`src/rtl/video_scan_gen.sv`:
```
`default_nettype none
// ============================================================================
// Module   : video_scan_gen
// Function : DVI raster timing generator with scaled VRAM fetch; sync/de are
//            delayed two stages to meet the synchronous VRAM read data.
//            Optional colour-bar source: VIDEO_SCAN_GEN_TESTPAT_EN.
// Revision : 1.0 - initial release
// ============================================================================
module video_scan_gen #(
  parameter int   H_BPORCH   = 220,
  parameter int   H_ACTIVE   = 1280,
  parameter int   H_FPORCH   = 110,
  parameter int   H_SYNC     = 40,
  parameter logic H_POLAR    = 1'b1,
  parameter int   V_BPORCH   = 20,
  parameter int   V_ACTIVE   = 720,
  parameter int   V_FPORCH   = 5,
  parameter int   V_SYNC     = 5,
  parameter logic V_POLAR    = 1'b1,
  parameter int   SCALE_LOG2 = 3,
  parameter int   CNT_W      = 12,
  parameter int   ADDR_W     = 16
) (
  input  logic              clk,
  input  logic              rst,
  input  logic              en,
`ifdef VIDEO_SCAN_GEN_TESTPAT_EN
  input  logic              test_mode,
`endif
  output logic [ADDR_W-1:0] vram_addr,
  input  logic [23:0]       vram_rdata,
  output logic              rgb_hs,
  output logic              rgb_vs,
  output logic              rgb_de,
  output logic [7:0]        rgb_r,
  output logic [7:0]        rgb_g,
  output logic [7:0]        rgb_b,
  output logic              line_start,
  output logic              frame_start,
  output logic [15:0]       frame_cnt
);

  localparam int c_h_total = H_BPORCH + H_ACTIVE + H_FPORCH + H_SYNC;
  localparam int c_v_total = V_BPORCH + V_ACTIVE + V_FPORCH + V_SYNC;

  localparam logic [CNT_W-1:0] c_h_last     = CNT_W'(c_h_total - 1);
  localparam logic [CNT_W-1:0] c_h_act_beg  = CNT_W'(H_BPORCH);
  localparam logic [CNT_W-1:0] c_h_act_end  = CNT_W'(H_BPORCH + H_ACTIVE);
  localparam logic [CNT_W-1:0] c_h_sync_beg = CNT_W'(H_BPORCH + H_ACTIVE + H_FPORCH);
  localparam logic [CNT_W-1:0] c_v_last     = CNT_W'(c_v_total - 1);
  localparam logic [CNT_W-1:0] c_v_act_beg  = CNT_W'(V_BPORCH);
  localparam logic [CNT_W-1:0] c_v_act_end  = CNT_W'(V_BPORCH + V_ACTIVE);
  localparam logic [CNT_W-1:0] c_v_sync_beg = CNT_W'(V_BPORCH + V_ACTIVE + V_FPORCH);
  localparam logic [ADDR_W-1:0] c_cols      = ADDR_W'(H_ACTIVE >> SCALE_LOG2);

  // Scan counters and frame counter
  logic [CNT_W-1:0] r_h;
  logic [CNT_W-1:0] r_v;
  logic [15:0]      r_frame_cnt;
  logic             w_h_wrap;
  logic             w_v_wrap;

  assign w_h_wrap = (r_h == c_h_last);
  assign w_v_wrap = (r_v == c_v_last);

  always_ff @(posedge clk or posedge rst) begin
    if (rst) begin
      r_h         <= '0;
      r_v         <= '0;
      r_frame_cnt <= '0;
    end else if (!en) begin
      r_h <= '0;
      r_v <= '0;
    end else if (w_h_wrap) begin
      r_h <= '0;
      if (w_v_wrap) begin
        r_v         <= '0;
        r_frame_cnt <= r_frame_cnt + 16'd1;
      end else begin
        r_v <= r_v + CNT_W'(1);
      end
    end else begin
      r_h <= r_h + CNT_W'(1);
    end
  end

  // Stage 0: decode of the current counter state
  logic              w_de0;
  logic              w_hs0;
  logic              w_vs0;
  logic              w_ls0;
  logic              w_fs0;
  logic [CNT_W-1:0]  w_x;
  logic [CNT_W-1:0]  w_y;
  logic [ADDR_W-1:0] w_addr;

  assign w_de0 = (r_h >= c_h_act_beg) && (r_h < c_h_act_end) &&
                 (r_v >= c_v_act_beg) && (r_v < c_v_act_end);
  assign w_hs0 = (r_h >= c_h_sync_beg) ? H_POLAR : ~H_POLAR;
  assign w_vs0 = (r_v >= c_v_sync_beg) ? V_POLAR : ~V_POLAR;
  // Pulses are gated by en so a held-at-zero scan does not repeat them
  assign w_ls0 = en && (r_h == '0);
  assign w_fs0 = w_ls0 && (r_v == '0);

  assign w_x    = r_h - c_h_act_beg;
  assign w_y    = r_v - c_v_act_beg;
  assign w_addr = ADDR_W'(w_x >> SCALE_LOG2) + ADDR_W'(w_y >> SCALE_LOG2) * c_cols;

  // Stage 1: address issue and first alignment register
  logic [ADDR_W-1:0] r_vram_addr;
  logic              r_de1;
  logic              r_hs1;
  logic              r_vs1;
  logic              r_ls1;
  logic              r_fs1;

  always_ff @(posedge clk or posedge rst) begin
    if (rst) begin
      r_vram_addr <= '0;
      r_de1       <= 1'b0;
      r_hs1       <= ~H_POLAR;
      r_vs1       <= ~V_POLAR;
      r_ls1       <= 1'b0;
      r_fs1       <= 1'b0;
    end else begin
      if (w_de0) begin
        r_vram_addr <= w_addr;
      end
      r_de1 <= w_de0;
      r_hs1 <= w_hs0;
      r_vs1 <= w_vs0;
      r_ls1 <= w_ls0;
      r_fs1 <= w_fs0;
    end
  end

  // Stage 2: aligned with vram_rdata
  logic r_de2;
  logic r_hs2;
  logic r_vs2;
  logic r_ls2;
  logic r_fs2;

  always_ff @(posedge clk or posedge rst) begin
    if (rst) begin
      r_de2 <= 1'b0;
      r_hs2 <= ~H_POLAR;
      r_vs2 <= ~V_POLAR;
      r_ls2 <= 1'b0;
      r_fs2 <= 1'b0;
    end else begin
      r_de2 <= r_de1;
      r_hs2 <= r_hs1;
      r_vs2 <= r_vs1;
      r_ls2 <= r_ls1;
      r_fs2 <= r_fs1;
    end
  end

  logic [23:0] w_pix;

`ifdef VIDEO_SCAN_GEN_TESTPAT_EN
  localparam logic [CNT_W-1:0] c_bar_w = CNT_W'(H_ACTIVE / 8);

  logic [2:0]  w_bar_idx;
  logic [23:0] w_bar_rgb;
  logic [23:0] r_bar1;
  logic [23:0] r_bar2;
  logic        r_tm1;
  logic        r_tm2;

  always_comb begin
    w_bar_idx = 3'd0;
    for (int i = 1; i < 8; i++) begin
      if (w_x >= CNT_W'(i) * c_bar_w) begin
        w_bar_idx = 3'(i);
      end
    end
  end

  always_comb begin
    w_bar_rgb = 24'h000000;
    case (w_bar_idx)
      3'd0:    w_bar_rgb = 24'hFFFFFF;
      3'd1:    w_bar_rgb = 24'hFFFF00;
      3'd2:    w_bar_rgb = 24'h00FFFF;
      3'd3:    w_bar_rgb = 24'h00FF00;
      3'd4:    w_bar_rgb = 24'hFF00FF;
      3'd5:    w_bar_rgb = 24'hFF0000;
      3'd6:    w_bar_rgb = 24'h0000FF;
      default: w_bar_rgb = 24'h000000;
    endcase
  end

  // Bar colour and its select follow the same two-stage path as de
  always_ff @(posedge clk or posedge rst) begin
    if (rst) begin
      r_bar1 <= '0;
      r_bar2 <= '0;
      r_tm1  <= 1'b0;
      r_tm2  <= 1'b0;
    end else begin
      r_bar1 <= w_bar_rgb;
      r_bar2 <= r_bar1;
      r_tm1  <= test_mode;
      r_tm2  <= r_tm1;
    end
  end

  assign w_pix = r_tm2 ? r_bar2 : vram_rdata;
`else
  assign w_pix = vram_rdata;
`endif

  assign {rgb_r, rgb_g, rgb_b} = r_de2 ? w_pix : 24'h000000;
  assign rgb_de      = r_de2;
  assign rgb_hs      = r_hs2;
  assign rgb_vs      = r_vs2;
  assign line_start  = r_ls2;
  assign frame_start = r_fs2;
  assign vram_addr   = r_vram_addr;
  assign frame_cnt   = r_frame_cnt;

endmodule
`default_nettype wire

```
`config.mk`:
```
export PLATFORM = ihp-sg13g2
export DESIGN_NAME = video_scan_gen
export DESIGN_NICKNAME = d
export VERILOG_FILES = /design/src/rtl/video_scan_gen.sv
export SDC_FILE = /design/constraint.sdc
export NUM_CORES = 1
export LEC_CHECK = 0
export BUFFER_PORTS_ARGS = -buffer_cell sg13g2_buf_2
export CAP_MARGIN = 20
export CORE_MARGIN = 20
export CORE_UTILIZATION = 58
export CTS_BUF_LIST = sg13g2_buf_4
export CTS_CLUSTER_SIZE = 4
export DETAILED_ROUTE_END_ITERATION = 7
export PLACE_DENSITY = 0.91
export SETUP_SLACK_MARGIN = 0.5
export SYNTH_ARGS = -nofsm -noshare
export SYNTH_HDL_FRONTEND = slang
export SYNTH_SLANG_ARGS = --single-unit
```
`constraint.sdc`:
```
create_clock -name clk -period 4.82 [get_ports clk]
set_input_delay 0.241 -clock clk [delete_from_list [all_inputs] [get_ports clk]]
set_output_delay 0.241 -clock clk [all_outputs]
set_load 0.05 [all_outputs]
```
Yosys cells after proc, flatten, opt, wreduce, memory -nomap -nowiden
Index checks and enable logic that the tools add are counted.

Bits in registers: 66. Bits of input ports: 27. Output and inout bits: 61. Logic and storage cells: 46.

$mul: 1. Reductions and logical operators: 8. $add $sub $neg: 6. Order comparisons: 6. Equality and inequality tests: 3. Mux-type cells: 8.

Operators with widths (number): 12-bit 2-to-1 mux (5); 12-bit by 1-bit adder with 12-bit output, second input constant (2); 12-bit zero test (2); 24-bit 2-to-1 mux (1); 16-bit by 1-bit adder with 16-bit output, second input constant (1); 9-bit by 16-bit adder with 16-bit output (1); 12-bit by 10-bit == test with 1-bit output, second input constant (1); 12-bit by 11-bit == test with 1-bit output, second input constant (1); 12-bit by 10-bit >= comparator with 1-bit output, second input constant (1); 12-bit by 11-bit >= comparator with 1-bit output, second input constant (1); 12-bit by 5-bit >= comparator with 1-bit output, second input constant (1); 12-bit by 8-bit >= comparator with 1-bit output, second input constant (1); 12-bit by 10-bit < comparator with 1-bit output, second input constant (1); 12-bit by 11-bit < comparator with 1-bit output, second input constant (1); 12-bit by 5-bit subtractor with 12-bit output, second input constant (1); 12-bit by 8-bit subtractor with 12-bit output, second input constant (1); 9-bit by 3-bit multiplier with 11-bit output, second input constant (1); 1-bit logical AND (5); 3-bit AND reduction (1); 1-bit 2-to-1 mux (2); 2-bit by 1-bit != test with 1-bit output, second input constant (1).

Longest topological paths before layout
Depth in word-level cells: 4. Gate-level depth with buffers: 14. Mapped depth without buffers: 9.

Worst setup path after synthesis
No wires, ideal clock.

Path type: reg-to-reg. From: register r_h[2]. To: register r_frame_cnt[15], in the netlist frame_cnt[15]. Setup time: 0.129 ns. Data arrival time: 1.899 ns. Path slack: 2.792 ns. Data required time: 4.691 ns. Cell stages (with the launch flop): 15. Cells stage by stage: dfrbpq_1 buf_8 or2_2 nor4_2 and2_1 buf_8 and4_1 buf_8 and4_2 and4_1 buf_8 and4_1 buf_8 nand4_1 xnor2_1.

Longest elaborated chain between the ends: 2.

RTL lines: start: declaration (line 57) `logic [CNT_W-1:0] r_h;`; start signal: assignment (line 83) `r_h <= r_h + CNT_W'(1);`; 12-bit by 11-bit == test with 1-bit output (line 63) `assign w_h_wrap = (r_h == c_h_last);`; 3-bit AND reduction (no line); end signal: assignment (line 78) `r_frame_cnt <= r_frame_cnt + 16'd1;`; end: declaration (line 59) `logic [15:0] r_frame_cnt;`.

Every way passes these cells. A chain may end at the register's enable or synchronous reset.

Worst setup path after layout
From: register r_h[3]. To: register r_vram_addr[12], in the netlist vram_addr[12].

Longest elaborated chain between the ends: 4.

RTL lines: parallel branches: the longest is 4 deep, another holds 9-bit by 16-bit adder with 16-bit output; end signal: assignment (line 127) `r_vram_addr <= w_addr;`; end: declaration (line 110) `logic [ADDR_W-1:0] r_vram_addr;`.

Several ways; the timed one is not identified.

==> out/metrics.csv <==
stage,metric,value,unit
setup_path,"reg-to-reg slack, setup",2.71,ns
logic_synthesis,Syn Std Cell Area,0.00757,mm²
setup_path,Startpoint Class,flip-flop,
floorplanning,Rows,29,
finish,Final nets,619,
routing,Routed Antenna Nets,0,
floorplanning,tap cells,0,
global_routing,initial antenna violation count,0,
clock_tree,Setup Buffers After CTS,0,
clock_tree,worst skew pair latency,0.29,ns
setup_path,crit-path max FO,7,
setup_path,Worst Setup Path Type,reg2reg,
logic_synthesis,Syn Area/Cell,15.3,µm²
run,# Max-Cap Violations,0,
setup_path,WP data required,4.99,ns
clock_tree,clk buf depth,2,
floorplanning,Die Y,154,µm
clock_tree,total CTS buffers,17,
routing,wire length on Metal3,6950,µm
finish,# diodes,0,
global_routing,first-pass GRT wire length,24400,µm
setup_path,Arrival @ worst endpoint,2.28,ns
timing,Worst Max-Slew Pin Slew,0.315,ns
status,outcome,finished with violations,
finish,Synth-to-Final Area Change,12.1,%
clock_tree,Sink Count,66,
logic_synthesis,Syn Inst Count,493,
clock_tree,hold_buf cts,0,
global_routing,pin count of the biggest net entering global routing,17,
global_routing,vias in the first global route,3632,
timing,part of the cycle the worst path needs,43.9,%
min_path,Worst Hold Endpoint,r_h[2],
floorplanning,# IOs,88,
floorplanning,initial core utilization,60.7,%
routing,Via density,6.39,
routing,Metal4 Wirelength,948,µm
timing,RSZ-0062 raised after global routing,no,
routing,DR pass1 iterations,4,
logic_synthesis,register bit total from synthesis,66,
power,Pleak,298,nW
routing,initial DRC count,379,
timing,max-fanout violation count,1,
floorplanning,Core ar.,0.0125,mm²
logic_synthesis,Yosys warnings,1,
routing,Metal2 WL,7650,µm
clock_tree,TritonCTS clock tree,built,
clock_tree,CTS H-tree lvls,4,
logic_synthesis,count of cell types in the netlist,34,
place,I/O Buffers,87,
floorplanning,die width,154,µm
routing,# DRC,0,
finish,FILL cells,606,
timing,final hold violation count,0,
clock_tree,post-CTS sizing,0,
routing,Final Routed Wirelength,15600,µm
clock_tree,Root Buffer,buf_4,
setup_path,FF-to-FF path depth,9,
min_path,Worst Hold Launch,en,
place,GP Congestion,0.611,
finish,layout cell share with drive strength beyond 1,18.4,%
logic_synthesis,post-synth net total,520,
min_path,HP Class,in2reg,
timing,Layout Skew,0.00766,ns
min_path,hold path cells,2,
timing,final setup vio count,0,
global_routing,gr ovfl total,0,
power,P per Cell Area,124,mW/mm²
status,failing checks,max-fanout violations,
power,Peak VDD IR,0.00263,V
timing,slew margin rel.,87.4,%
clock_tree,clock-pin slew on the worst setup and hold paths,0.04,ns
timing,Fin Setup TNS,0,ns
finish,final core utilization,68.0,%
global_routing,Total GRT Usage,8.93,%
setup_path,Worst setup EP type,flip-flop,
logic_synthesis,post-synthesis sequential area ratio,42.7,%
timing,Slew Limit Fails,0,
timing,Max Clock Freq,473,MHz
floorplanning,die area,0.0238,mm²
setup_path,reg-to-reg endpoint,vram_addr[12],
routing,drt wl/cell,25.8,µm
place,DPL Wire Length,12100,µm
timing,min cycle time layout,2.11,ns
routing,via count,3860,
setup_path,worst r2r src,r_h[3],
sequential cells by signal, indices dropped and copies added (netlist names), 12 cells and up:
register,count
vram_addr,16
frame_cnt,16
r_v,12
r_h,12
metrics by stage:
stage | power, mW | instances | setup slack [ns] | area (µm²) | hold slack, ns
2_1_floorplan | 0.773 | 493 | 2.79 | 7570 | 0.184
3_3_place_gp | 0.783 | 573 | 2.84 | 8160 | 0.185
3_5_place_dp | 0.784 | 573 | 2.77 | 8160 | 0.184
4_1_cts | 1.06 | 604 | 2.75 | 8480 | 0.138
5_1_grt | 1.08 | 604 | 2.52 | 8480 | 0.121
6_report | 1.05 | 604 | 2.71 | 8480 | 0.150
layer usage:
metal   part of all wire (%)  global-route usage (%)
Metal4                   6.1                   0.251
Metal3                    45                    13.4
Metal2                    49                    23.3
Metal5                  0.21                       0
how the worst max path moves through the flow:
stage | from | endpoint | cells past startpoint
3_5_place_dp | r_h[2] | frame_cnt[15] | 9
2_1_floorplan | r_h[2] | frame_cnt[15] | 14
4_1_cts | r_h[3] | vram_addr[12] | 9
3_3_place_gp | r_h[2] | frame_cnt[15] | 9
6_report | r_h[3] | vram_addr[12] | 9
5_1_grt | r_h[3] | vram_addr[12] | 9
cells in the final DEF, fill, tap and decap left out:
cell type	n
or2_1	5
nand4_1	13
or2_2	2
nand2b_1	5
nor2b_1	11
nor2_1	43
and4_1	5
nand3_1	23
a21o_1	9
nor4_2	1
inv_1	31
a21oi_1	19
and3_2	1
a221oi_1	8
o21ai_1	33
xor2_1	15
and4_2	1
or3_1	1
buf_4	17
xnor2_1	48
nand3b_1	3
and3_1	4
buf_2	87
buf_1	33
a21oi_2	1
nand2_2	1
dfrbpq_1	66
mux2_1	5
nand2_1	44
or4_1	1
and2_1	48
a22oi_1	10
nor3_1	10
worst max-delay path, stage by stage (launching register included):
cell and delay [ns]:
dfrbpq_1 0.27, nand3_1 0.29, a21oi_2 0.22, nand2_1 0.14, a221oi_1 0.21, a21oi_1 0.16
o21ai_1 0.23, nand4_1 0.21, xnor2_1 0.15, mux2_1 0.12
cells in the mapped netlist:
master | n | area, µm²
or2_2 | 2 | 21.8
nand3b_1 | 3 | 38.1
a21o_1 | 9 | 114
and4_2 | 1 | 16.3
nand3_1 | 23 | 209
or3_1 | 1 | 12.7
buf_8 | 7 | 165
a21oi_1 | 19 | 172
a22oi_1 | 10 | 108
mux2_1 | 5 | 90.7
nor2b_1 | 11 | 99.8
nor3_1 | 10 | 90.7
nor2_1 | 43 | 312
buf_2 | 7 | 63.5
a221oi_1 | 8 | 116
nor4_2 | 1 | 21.8
and3_1 | 4 | 50.8
nand4_1 | 13 | 142
buf_4 | 3 | 43.5
and4_1 | 5 | 72.6
xor2_1 | 15 | 218
nand2b_1 | 5 | 45.4
or2_1 | 5 | 45.4
buf_1 | 23 | 167
or4_1 | 1 | 14.5
xnor2_1 | 48 | 697
inv_1 | 17 | 92.5
and3_2 | 1 | 12.7
nand2_1 | 44 | 319
dfrbpq_1 | 66 | 3230
o21ai_1 | 33 | 299
a21oi_2 | 1 | 14.5
nand2_2 | 1 | 10.9
and2_1 | 48 | 435
cell type report:
| cell class | count | area (µm²) | share of cell area (%) |
|---|---|---|---|
| multi-input combinational | 370 | 3800 | 44.8 |
| sequential | 66 | 3230 | 38.1 |
| timing repair buffer | 120 | 1030 | 12.1 |
| clock buffer | 17 | 247 | 2.91 |
| inverter | 17 | 92.5 | 1.09 |
| clock inverter | 14 | 76.2 | 0.899 |
cell families (layout without fill, tap and decap cells):
| group | after synthesis | count (layout) | synth area share (%) |
|---|---|---|---|
| AND/OR/NAND/NOR | 222 | 222 | 26.0 |
| AO/OA/AOI/OAI | 80 | 80 | 10.9 |
| flip-flops | 66 | 66 | 42.7 |
| XOR/XNOR | 63 | 63 | 12.1 |
| buffers and inverters | 57 | 168 | 7.03 |
| multiplexers | 5 | 5 | 1.20 |
where the power goes:
group	internal, mW	total [mW]	switching (mW)
Clock	0.137	0.280	0.143
Sequential	0.745	0.747	0.00226
Combinational	0.0105	0.0277	0.0171
Note: power is estimated with default switching activity, not from simulation.
